$ cat config.mk
export PLATFORM = ihp-sg13g2
export DESIGN_NAME = pattern_detect_sched
export DESIGN_NICKNAME = d
export VERILOG_FILES = /design/src/rtl/pds_pkg.sv /design/src/rtl/pds_rr_arbiter.sv /design/src/rtl/pattern_detect_sched.sv
export SDC_FILE = /design/constraint.sdc
export NUM_CORES = 1
export LEC_CHECK = 0
export BUFFER_PORTS_ARGS = -buffer_cell sg13g2_buf_2
export CORE_AREA = 22 22 85 88
export DETAILED_ROUTE_END_ITERATION = 12
export DIE_AREA = 0 0 107 110
export HOLD_SLACK_MARGIN = 0.05
export PLACE_DENSITY = 0.67
export SLEW_MARGIN = 15
export SYNTH_ARGS = -nofsm -noshare
export SYNTH_HDL_FRONTEND = slang
export SYNTH_SLANG_ARGS = --single-unit
export TNS_END_PERCENT = 20
$ cat constraint.sdc
create_clock -name clk -period 1.8 [get_ports clk]
set_input_delay 0.36 -clock clk [delete_from_list [all_inputs] [get_ports clk]]
set_output_delay 0.36 -clock clk [all_outputs]
set_load 0.1 [all_outputs]
$ cat src/rtl/pds_pkg.sv
// Shared definitions for pattern_detect_sched: per-channel "101" context
// encoding and the single-step context transition / match function.
package pds_pkg;

  // Prefix of "101" seen so far on one channel.
  typedef enum logic [1:0] {
    CTX_IDLE  = 2'd0,  // no useful prefix
    CTX_GOT1  = 2'd1,  // "1"
    CTX_GOT10 = 2'd2   // "10"
  } ctx_e;

  typedef struct packed {
    ctx_e next;
    logic match;
  } ctx_step_t;

  // Advance one context by one received bit. Match flags the bit that
  // completes "101"; landing in GOT1 keeps overlapping patterns alive.
  function automatic ctx_step_t ctx_step(input ctx_e cur, input logic b);
    ctx_step_t r;
    r.match = 1'b0;
    case (cur)
      CTX_IDLE:  r.next = b ? CTX_GOT1 : CTX_IDLE;
      CTX_GOT1:  r.next = b ? CTX_GOT1 : CTX_GOT10;
      CTX_GOT10: begin
        r.next  = b ? CTX_GOT1 : CTX_IDLE;
        r.match = b;
      end
      default:   r.next = CTX_IDLE;
    endcase
    return r;
  endfunction

endpackage

$ cat src/rtl/pds_rr_arbiter.sv
// Round-robin one-hot grant: first requesting channel at or above the
// pointer, wrapping from N-1 to 0. Purely combinational.
module pds_rr_arbiter #(
  parameter int N     = 4,
  parameter int PTR_W = $clog2(N)
) (
  input  logic [N-1:0]     req,
  input  logic [PTR_W-1:0] pointer,
  input  logic             en,
  output logic [N-1:0]     grant
);

  logic found;
  int   idx;

  // Scan N slots starting at the pointer and grant the first requester.
  always_comb begin
    // NOTE: every variable gets a default before any branch, so no path
    // leaves a value unassigned and no latch is inferred.
    grant = '0;
    found = 1'b0;
    idx   = 0;
    for (int i = 0; i < N; i++) begin
      idx = int'(pointer) + i;
      if (idx >= N) idx = idx - N;
      if (en && !found && req[idx]) begin
        grant[idx] = 1'b1;
        found      = 1'b1;
      end
    end
  end

endmodule

$ cat src/rtl/pattern_detect_sched.sv
// pattern_detect_sched: round-robin scheduler over NUM_CH serial
// requesters, each with a private "101" detector context. A detection is
// reported one cycle after the completing bit is accepted.
// Optional build macro PDS_COUNT_EN adds saturating per-channel match
// counters readable through cnt_sel/cnt_data.
module pattern_detect_sched
  import pds_pkg::*;
#(
  parameter int NUM_CH = 4,
  parameter int CNT_W  = 8,
  localparam int PTR_W = $clog2(NUM_CH)
) (
  input  logic              clk,
  input  logic              reset,
  input  logic              enable,
  input  logic              clr,
  input  logic [NUM_CH-1:0] ch_valid,
  input  logic [NUM_CH-1:0] ch_bit,
  output logic [NUM_CH-1:0] ch_ready,
  output logic              det_valid,
  output logic [PTR_W-1:0]  det_ch
`ifdef PDS_COUNT_EN
  ,
  input  logic [PTR_W-1:0]  cnt_sel,
  output logic [CNT_W-1:0]  cnt_data
`endif
);

  if (NUM_CH < 2 || NUM_CH > 8 || CNT_W < 1) begin : g_bad_params
    $error("pattern_detect_sched: NUM_CH must be 2..8 and CNT_W >= 1");
  end

  ctx_e             ctx_q [NUM_CH];
  logic [PTR_W-1:0] ptr_q, ptr_d;
  logic             det_valid_q;
  logic [PTR_W-1:0] det_ch_q;

  logic             xfer;
  logic [PTR_W-1:0] xfer_idx;
  ctx_step_t        step;
  logic             match;

  // Clear wins over enable: no grant, hence no transfer, while clr is high.
  pds_rr_arbiter #(
    .N     (NUM_CH),
    .PTR_W (PTR_W)
  ) u_arb (
    .req     (ch_valid),
    .pointer (ptr_q),
    .en      (enable & ~clr),
    .grant   (ch_ready)
  );

  // Decode the granted channel, step its context and form the next pointer.
  always_comb begin
    xfer     = |ch_ready;
    xfer_idx = '0;
    for (int k = 0; k < NUM_CH; k++) begin
      if (ch_ready[k]) xfer_idx = PTR_W'(k);
    end
    step  = ctx_step(ctx_q[xfer_idx], ch_bit[xfer_idx]);
    match = xfer & step.match;
    if (!xfer)
      ptr_d = ptr_q;
    else if (xfer_idx == PTR_W'(NUM_CH - 1))
      ptr_d = '0;
    else
      ptr_d = xfer_idx + PTR_W'(1);
  end

  // Contexts, pointer and detection report.
  always_ff @(posedge clk or posedge reset) begin
    if (reset) begin
      // NOTE: the context array is reset element by element because a
      // stale prefix after reset would produce a false detection.
      for (int k = 0; k < NUM_CH; k++) ctx_q[k] <= CTX_IDLE;
      ptr_q       <= '0;
      det_valid_q <= 1'b0;
      det_ch_q    <= '0;
    end else if (clr) begin
      for (int k = 0; k < NUM_CH; k++) ctx_q[k] <= CTX_IDLE;
      ptr_q       <= '0;
      det_valid_q <= 1'b0;
    end else begin
      // NOTE: non-blocking assignments so every register samples the
      // pre-edge values regardless of statement order.
      if (xfer) ctx_q[xfer_idx] <= step.next;
      ptr_q       <= ptr_d;
      det_valid_q <= match;
      if (match) det_ch_q <= xfer_idx;
    end
  end

  assign det_valid = det_valid_q;
  assign det_ch    = det_ch_q;

`ifdef PDS_COUNT_EN
  logic [CNT_W-1:0] cnt_q [NUM_CH];

  // Saturating per-channel match counters.
  always_ff @(posedge clk or posedge reset) begin
    if (reset) begin
      for (int k = 0; k < NUM_CH; k++) cnt_q[k] <= '0;
    end else if (clr) begin
      for (int k = 0; k < NUM_CH; k++) cnt_q[k] <= '0;
    end else if (match && (cnt_q[xfer_idx] != '1)) begin
      cnt_q[xfer_idx] <= cnt_q[xfer_idx] + CNT_W'(1);
    end
  end

  // Counter read port; selects past the last channel read as zero.
  always_comb begin
    cnt_data = '0;
    if (int'(cnt_sel) < NUM_CH) cnt_data = cnt_q[cnt_sel];
  end
`endif

endmodule

==> results of run 1 <==
==> worst min path at each step <==
stage	from	to	slack (ps)
global placement	det_ch[1]	det_ch[1]	310
finish	det_ch[0]	det_ch[0]	330
detailed placement	det_ch[1]	det_ch[1]	320
global route	det_ch[0]	det_ch[0]	350
CTS	det_ch[0]	det_ch[0]	340
floorplan	ctx_q[6]	ctx_q[6]	360
==> layout make-up <==
| type | instances | area, sq um | share of cell area |
|---|---|---|---|
| clock buffers | 3 | 27.22 | 0.01299 |
| clock inverters | 1 | 5.443 | 0.002597 |
| inverters | 7 | 52.62 | 0.02511 |
| multi-input cells | 84 | 1003 | 0.4788 |
| flip-flops and latches | 13 | 638.7 | 0.3048 |
| repair buffers | 36 | 368.3 | 0.1758 |
==> logic make-up (layout without fill, tap and decap cells) <==
logic type | count (synthesis) | in the layout | share of synthesized area
flops | 13 | 13 | 0.3535
simple gates | 48 | 48 | 0.2618
compound gates | 20 | 20 | 0.1188
buf+inv | 11 | 47 | 0.09165
mux | 16 | 16 | 0.1742
==> worst max-delay path, stage by stage (launching register included) <==
cell and delay (ps):
dfrbpq_1 250, mux2_2 210, nor2_2 70, or2_1 120, a22oi_1 110, buf_1 150
nor2b_2 130, buf_16 120
==> synthesized netlist by cell type, drive strengths merged <==
cell	count	area share
a221oi	2	0.016
nand3b	1	0.0070
or3	1	0.0070
and3	3	0.021
and2	2	0.010
o21ai	4	0.020
a22oi	3	0.018
nand2b	4	0.020
a21o	3	0.021
nor3	5	0.029
mux2	15	0.15
dfrbpq	13	0.35
inv	7	0.029
nor2b	19	0.10
a21oi	8	0.043
or2	2	0.010
nor4	2	0.018
nor2	4	0.018
nand2	4	0.016
nand3	1	0.0050
buf	4	0.062
mux4	1	0.021
==> layout by cell type, fill, tap and decap left out, types with 4 or more instances in the layout <==
master and n:
a21oi_1 7, buf_1 17, buf_2 20, dfrbpq_1 12, inv_1 6, mux2_1 13
nand2_1 4, nand2b_1 4, nor2b_1 16, nor3_1 4, o21ai_1 4
==> per-layer routing <==
metal / wire (um) / part of all wire
Metal2: 2041 / 0.57
Metal3: 1306 / 0.37
Metal4: 202 / 0.057
Metal5: 0 / 0
==> where the power goes <==
| group | total (mW) | internal (mW) | switching, mW |
|---|---|---|---|
| clock network | 0.0931 | 0.0352 | 0.0578 |
| logic | 0.557 | 0.257 | 0.299 |
| registers | 0.518 | 0.474 | 0.0442 |
| total | 1.17 | 0.766 | 0.401 |
==> through the flow <==
step           worst slack (ps)  instances    util
6_report                  109.9        144  0.5186
5_1_grt                   12.57        144  0.5186
4_1_cts                   28.39        144  0.5182
3_5_place_dp             -26.97        140  0.5101
3_3_place_gp              20.02        140  0.5101
2_1_floorplan            -100.6        108       -
==> sequential cells by signal, summed over array words and instances, names as in the netlist <==
signal     count
ctx_q          8
det_ch         2
det_valid      1
ptr_q          2
==> flow_summary.json, run 1 <==
{
  "outcome": "finished clean",
  "crit_path_start": "ptr_q[0]",
  "num_tap_cells": 0,
  "synth_seq_area_share": 0.3535,
  "clockBufferDepth": 2,
  "slew_violations": 0,
  "vias_per_cell": 6.146,
  "layout-drive-gt1-share": 0.2431,
  "reg2reg_depth": 9,
  "final_area_sq_mm": 0.002096,
  "drt-initial-drc-count": 68,
  "clk_transition_reported_paths_ps": 70,
  "required_ps": 1440,
  "whs_ps": 330.9,
  "cp-start-kind": "register",
  "grt_max_degree": 9,
  "cp_max_fo": 6,
  "finalHoldViolCount": 0,
  "worst_hold_path_type": "reg -> reg",
  "maxCapViolCount": 0,
  "syn_inst": 108,
  "first_pass_iters": 4,
  "fp.dieW_um": 107,
  "io_pins": 19,
  "fp.coreArea_sq_mm": 0.004041,
  "rsz0062_at_grt": "false",
  "cts_inserted_buffers": 3,
  "detail-route-antenna-nets": 0,
  "insertion_delay_ps": 170,
  "wl_mm": 3.550,
  "drc": 0,
  "finalSetupViolations": 0,
  "grt_overflow": 0,
  "hold_path_depth": 1,
  "synthesis.nets": 120,
  "first_global_vias": 883,
  "maxSlewHeadroom": 0.8935,
  "cts_tree": "built",
  "start_util": 0.4459,
  "synth_seq_cells": 13,
  "wl_per_cell_um": 24.65,
  "vias": 885,
  "p_leak_nw": 131.6,
  "placed_area_sq_mm": 0.002061,
  "track_usage": 0.04331,
  "rows": 17,
  "synthesis.area_sq_mm": 0.001802,
  "rr_startpoint": "ptr_q[1]",
  "period_needed_ps": 1690,
  "dp_hpwl_mm": 2.945,
  "ff2ff_setup_slack_ps": 140,
  "path_class": "reg -> out",
  "area_growth_syn_to_layout_pct": 16.31,
  "grt_use_metal4": 0,
  "use_metal3": 0.05732,
  "htreeDepth": 1,
  "ctsHoldBuffers": 0,
  "synth.distinct_cells": 33,
  "period_share": 0.9390,
  "cts_setup_buffers": 0,
  "use_metal2": 0.1234,
  "gp_congestion": 0.4891,
  "antenna_found_initial": 0,
  "grt_pass1_wl_mm": 5.558,
  "ir_worst_vdd_uv": 2571,
  "worst_ep_arrival_time_ps": 1330,
  "crit_path_end": "ch_ready[3]",
  "fp.dieH_um": 110,
  "finalSetupTns_ps": 0,
  "numPortBuffers": 18,
  "report.power.total_mw": 1.168,
  "top_usage_layer": "Metal2",
  "fmax_mhz": 591.7,
  "r2r_end": "det_ch[1]",
  "syn-mean-instance-area_sq_um": 16.68,
  "antennaDiodeCount": 0,
  "cp-end-kind": "output port",
  "nFillCells": 242,
  "nets": 157,
  "ys_warn_count": 1,
  "cts_resized": 0,
  "worstMarginPinSlew_ps": 267.0,
  "worst_clock_skew_ps": 4.998,
  "cts_root_buf": "buf_2",
  "drv_fanout": 0,
  "cts.sinks": 13,
  "die_area_sq_mm": 0.01177,
  "p_per_area_mw_per_mm2": 557.3
}
Power figures use the tool's default switching activity.
==> run 2, diff against run 1 <==
--- a/config.mk
+++ b/config.mk
@@ -12,3 +12,3 @@
 export HOLD_SLACK_MARGIN = 0.05
-export PLACE_DENSITY = 0.67
+export PLACE_DENSITY = 0.69
 export SLEW_MARGIN = 15
==> constraint.sdc (replaced) <==
create_clock -name clk -period 1.5 [get_ports clk]
set_input_delay 0.15 -clock clk [delete_from_list [all_inputs] [get_ports clk]]
set_output_delay 0.15 -clock clk [all_outputs]
set_load 0.1 [all_outputs]
==> run 2 against run 1 <==
  * First-iteration DRC count increased by 10%
  * Largest power group unchanged
  * Combinational power increased by 46%
  * Worst setup slack got worse by 220 ps
  * Cell count increased by 16%
  * Clock skew decreased by 2.5 ps
  * The flow now finishes with violations (negative setup slack)
  * Count of clock-buffer cells in the layout unchanged
  * Largest cell class unchanged
  * Register-to-register slack got worse by 250 ps
  * Via count increased by 8.2%
  * Clock power increased by 18%
==> flow_summary.json, run 2 (same netlist as run 1, synthesis figures left out) <==
{
  "wl_metal3_mm": 1.337,
  "maxSlewHeadroom": 0.9134,
  "detail-route-antenna-nets": 0,
  "violations": "negative setup slack",
  "p_int_mw": 1.018,
  "nets": 180,
  "routedLengthmetal2_mm": 2.353,
  "largest_register": "ctx_q",
  "drv_fanout": 0,
  "final_util": 0.5833,
  "fp.coreArea_sq_mm": 0.004041,
  "start_util": 0.4459,
  "cp-start-kind": "register",
  "dp_slack_ps": -93.31,
  "worst_ep_arrival_time_ps": 1660,
  "power_frac_seq": 0.402,
  "route.metal4.wl_um": 131,
  "layout_common_cells": "buf_1, buf_2, nor2b_1, mux2_1, dfrbpq_1",
  "drt-initial-drc-count": 75,
  "cp-end-kind": "register",
  "swShare": 0.3395,
  "cpPeakStageDelay_ps": 260,
  "required_ps": 1550,
  "fp.dieW_um": 107,
  "drc": 0,
  "slew_violations": 0,
  "num_tap_cells": 0,
  "period_needed_ps": 1609,
  "cp_slowest_cell": "dfrbpq_2",
  "final_common_cell": "buf_1",
  "p_comb_frac": 0.527,
  "grt_overflow": 0,
  "whs_ps": 207.3,
  "path_class": "reg -> reg",
  "hold_path_depth": 3,
  "antennaDiodeCount": 0,
  "numPortBuffers": 18,
  "grt_pass1_wl_mm": 6.192,
  "cp_max_fo": 6,
  "cts_tree": "built",
  "cp_top_family": "compound AO/OA/AOI/OAI gates",
  "dp_hpwl_mm": 3.131,
  "htreeDepth": 1,
  "ir_worst_vdd_uv": 5411,
  "wl_mm": 3.822,
  "dp_cells": 159,
  "insertion_delay_ps": 170,
  "largest_reg_flops": 8,
  "die_area_sq_mm": 0.01177,
  "first_global_vias": 951,
  "finalSetupViolations": 10,
  "outcome": "finished, violations left",
  "cts.sinks": 13,
  "pwr-share-clk": 0.071,
  "p_sw_mw": 0.5233,
  "fp.dieH_um": 110,
  "path_buf_inv": 1,
  "first_pass_iters": 4,
  "fmax_mhz": 621.6,
  "worstSetupPathDepth": 9,
  "cts_root_buf": "buf_2",
  "clockBufferDepth": 2,
  "worstMarginPinSlew_ps": 217.1,
  "p_leak_nw": 121.7,
  "io_pins": 19,
  "wl_per_cell_um": 22.89,
  "rsz0062_at_grt": "true",
  "worst_clock_skew_ps": 2.547,
  "fin_ws_ps": -108.9,
  "finalHoldViolCount": 0,
  "grt_max_degree": 9,
  "area_growth_syn_to_layout_pct": 30.82,
  "antenna_found_initial": 0,
  "rows": 17,
  "vias_per_cell": 5.737,
  "report.power.total_mw": 1.541,
  "p_per_area_mw_per_mm2": 653.9,
  "crit_chain": "and2_1 > a21o_1 > a21o_1 > a22oi_1 > mux2_1 > a221oi_1 > buf_1 > and3_2 > mux2_1",
  "gp_congestion": 0.4755,
  "reg2reg_depth": 9,
  "worst_hold_path_type": "in -> reg",
  "cts_inserted_buffers": 3,
  "clk_transition_reported_paths_ps": 70,
  "maxCapViolCount": 0,
  "track_usage": 0.04789,
  "period_share": 1.073,
  "vias": 958,
  "layout-drive-gt1-share": 0.2874,
  "layoutNonFillerInstCount": 167
}
[run 2: timing repair]
action                     4_1_cts  5_1_grt
pin swaps                        6        4
setup endpoints to repair       14       15
hold buffers                     0        0
resized for setup                9        6
setup buffers                    4        0
[run 2: power by group through the flow]
stage	clock network (mW)	registers (mW)	logic, mW
CTS	0.113	0.620	0.774
global placement	0	0.628	0.709
finish	0.110	0.620	0.812
global route	0.121	0.624	0.860
detailed placement	0	0.629	0.720
floorplan	0	0.639	0.561
[run 2: layer usage]
layer / vias up / track usage / share of wire
Metal1: 507 / - / -
Metal2: 427 / 0.1385 / 0.62
Metal3: 24 / 0.06178 / 0.35
Metal4: 0 / 0 / 0.034
Metal5: - / 0 / 0
[run 2: cell type report]
| type | instances | area (sq um) |
|---|---|---|
| Multi-Input combinational cell | 84 | 1014 |
| Timing Repair Buffer | 59 | 616.9 |
| Clock inverter | 1 | 5.443 |
| Sequential cell | 13 | 640.5 |
| Inverter | 7 | 52.62 |
| Fill cell | 222 | 1684 |
| Clock buffer | 3 | 27.22 |
[run 2: metrics by stage]
stage                     TNS, ps  area, sq um
after floorplan             -1205         1809
after CTS                  -741.9         2312
after global routing        -2219         2357
final                      -922.6         2357
after detailed placement   -802.3         2214
after global placement     -485.3         2214
[run 2: final timing paths]
kind,slack [ps],startpoint,endpoint
min in group asynchronous,300,reset,det_valid
min reg2reg,330,det_ch[0],det_ch[0]
min,210,clr,ptr_q[0]
max reg2reg,-110,ptr_q[1],ctx_q[3]
max in group asynchronous,920,reset,ctx_q[3]
max,-110,ptr_q[1],ctx_q[3]
[run 2: tightest hold or removal path, stage by stage]
cell	delay [ps]
buf_2	60
buf_1	90
nor3_1	50
==> run 3, diff against run 2 <==
PLACE_DENSITY = 0.7   (was 0.69)
==> run 3 against run 2 <==
  * The run still ends with negative setup slack unresolved
  * Register-to-register slack worse by 20 ps
  * Worst setup slack got worse by 24 ps
  * Fmax shrank 1.5%
  * Cell count grew 7.8%
  * Flip-flop and latch count stayed put
  * Routed wire length grew 3.8%
  * Clock power hardly changed
  * Sequential power hardly changed
  * Critical endpoint is now ctx_q[4]
  * Largest cell class unchanged
==> flow_summary.json, run 3 (same netlist as run 1, synthesis figures left out) <==
{
  "layout-drive-gt1-share": 0.2944,
  "maxCapViolCount": 0,
  "drt-initial-drc-count": 79,
  "nFillCells": 213,
  "largest_reg_flops": 8,
  "cts.sinks": 13,
  "numPortBuffers": 18,
  "required_ps": 1560,
  "track_usage": 0.04771,
  "die_area_sq_mm": 0.01177,
  "detail-route-antenna-nets": 0,
  "min_from": "clr",
  "nets": 193,
  "grt_pass1_wl_mm": 6.235,
  "dp_hpwl_mm": 3.138,
  "reg2reg_depth": 9,
  "fp.coreArea_sq_mm": 0.004041,
  "period_share": 1.088,
  "first_global_vias": 1020,
  "fin_ws_ps": -132.7,
  "worst_hold_path_type": "in -> reg",
  "wl_per_cell_um": 22.05,
  "rr_startpoint": "ptr_q[1]",
  "rows": 17,
  "p_leak_nw": 115.3,
  "grt_use_metal4": 0,
  "drv_fanout": 0,
  "period_needed_ps": 1633,
  "insertion_delay_ps": 170,
  "seq_area_sq_um": 640.5,
  "cp_max_fo": 5,
  "grt_max_degree": 9,
  "p_comb_frac": 0.553,
  "first_pass_iters": 4,
  "area_growth_syn_to_layout_pct": 38.87,
  "use_metal2": 0.1364,
  "cts_root_buf": "buf_2",
  "pwr-share-clk": 0.067,
  "p_sw_mw": 0.5495,
  "multiInputGateArea_sq_mm": 0.001043,
  "grt_overflow": 0,
  "drc": 0,
  "antennaDiodeCount": 0,
  "cts_inserted_buffers": 3,
  "p_int_mw": 1.074,
  "fp.dieW_um": 107,
  "finalHoldViolCount": 0,
  "clk_transition_reported_paths_ps": 70,
  "vias_per_cell": 5.572,
  "fp.dieH_um": 110,
  "use_metal3": 0.06274,
  "worst_ep_arrival_time_ps": 1690,
  "slew_violations": 0,
  "gp_congestion": 0.4802,
  "swShare": 0.3384,
  "cts_tree": "built",
  "report.power.total_mw": 1.624,
  "worstMarginPinSlew_ps": 280.1,
  "ff2ff_setup_slack_ps": -130,
  "vias": 1003,
  "final_common_cell": "buf_1",
  "finalSetupTns_ps": -1291,
  "antenna_found_initial": 0,
  "outcome": "finished, violations left",
  "top_usage_layer": "Metal2",
  "largest_register": "ctx_q",
  "clockBufferDepth": 2,
  "num_tap_cells": 0,
  "start_util": 0.4459,
  "htreeDepth": 1,
  "fmax_mhz": 612.5,
  "violations": "negative setup slack",
  "io_pins": 19,
  "cp-end-kind": "register",
  "r2r_end": "ctx_q[4]",
  "wl_mm": 3.969,
  "power_frac_seq": 0.380,
  "maxSlewHeadroom": 0.8883,
  "cp-start-kind": "register",
  "worst_clock_skew_ps": 0.6705,
  "finalSetupViolations": 11,
  "hold_path_depth": 3,
  "path_class": "reg -> reg",
  "p_per_area_mw_per_mm2": 649.0,
  "rsz0062_at_grt": "true",
  "ir_worst_vdd_uv": 4326,
  "layout_common_cells": "buf_1, buf_2, nor2b_1, mux2_1, dfrbpq_1",
  "dp_slack_ps": -86.50,
  "holdPathEnd": "ptr_q[0]"
}
## run 3: how the worst max path moves through the flow
stage / start / to / slack [ps] / depth (start not counted)
finish: ptr_q[1] / ctx_q[4] / -130 / 9
global route: ptr_q[0] / ctx_q[0] / -220 / 9
detailed placement: ptr_q[1] / ctx_q[4] / -90 / 10
CTS: ptr_q[1] / ch_ready[3] / -90 / 10
global placement: ptr_q[1] / ctx_q[5] / -40 / 8
floorplan: ptr_q[1] / ctx_q[2] / -270 / 7
## run 3: per-layer routing
metal / wire (um) / vias to the layer above / share of wire
Metal1: - / 532 / -
Metal5: 0 / - / 0
Metal3: 1415 / 19 / 0.36
Metal4: 121 / 0 / 0.030
Metal2: 2433 / 452 / 0.61
## run 3: power by group through the flow
stage	combinational (mW)	sequential (mW)	clock, mW
floorplan	0.561	0.639	0
global placement	0.721	0.632	0
global route	0.952	0.624	0.120
finish	0.898	0.618	0.108
CTS	0.810	0.621	0.113
detailed placement	0.735	0.635	0
## run 3: what timing repair did
item	4_1_cts	5_1_grt
endpoints found under the setup margin	13	16
hold buffers	0	0
setup buffers	8	5
resized for setup	13	8
pin swaps	9	5
## run 3: cell type report
class,instances,share of cell area
repair buffers,72,0.2930
clock buffers,3,0.01088
inverters,7,0.02103
multi-input cells,84,0.4170
clock inverters,1,0.002175
flip-flops and latches,13,0.2560
## run 3: worst max-delay path, stage by stage, from the launching register on
cell and delay [ps]:
dfrbpq_2 250, and2_1 110, a21o_1 120, a21o_1 120
a22oi_1 130, mux2_1 190, a221oi_1 260, buf_1 160
a21oi_2 60, mux2_1 130
## run 3: metrics by stage
step / hold slack, ps / instance area, sq um / utilization / cells
6_report: 225.6 / 2502 / 0.6192 / 180
5_1_grt: 236.2 / 2502 / 0.6192 / 180
4_1_cts: 219.4 / 2406 / 0.5954 / 175
3_5_place_dp: 313.3 / 2264 / 0.5604 / 164
3_3_place_gp: 311.0 / 2264 / 0.5604 / 164
2_1_floorplan: 362.0 / 1809 / - / 108
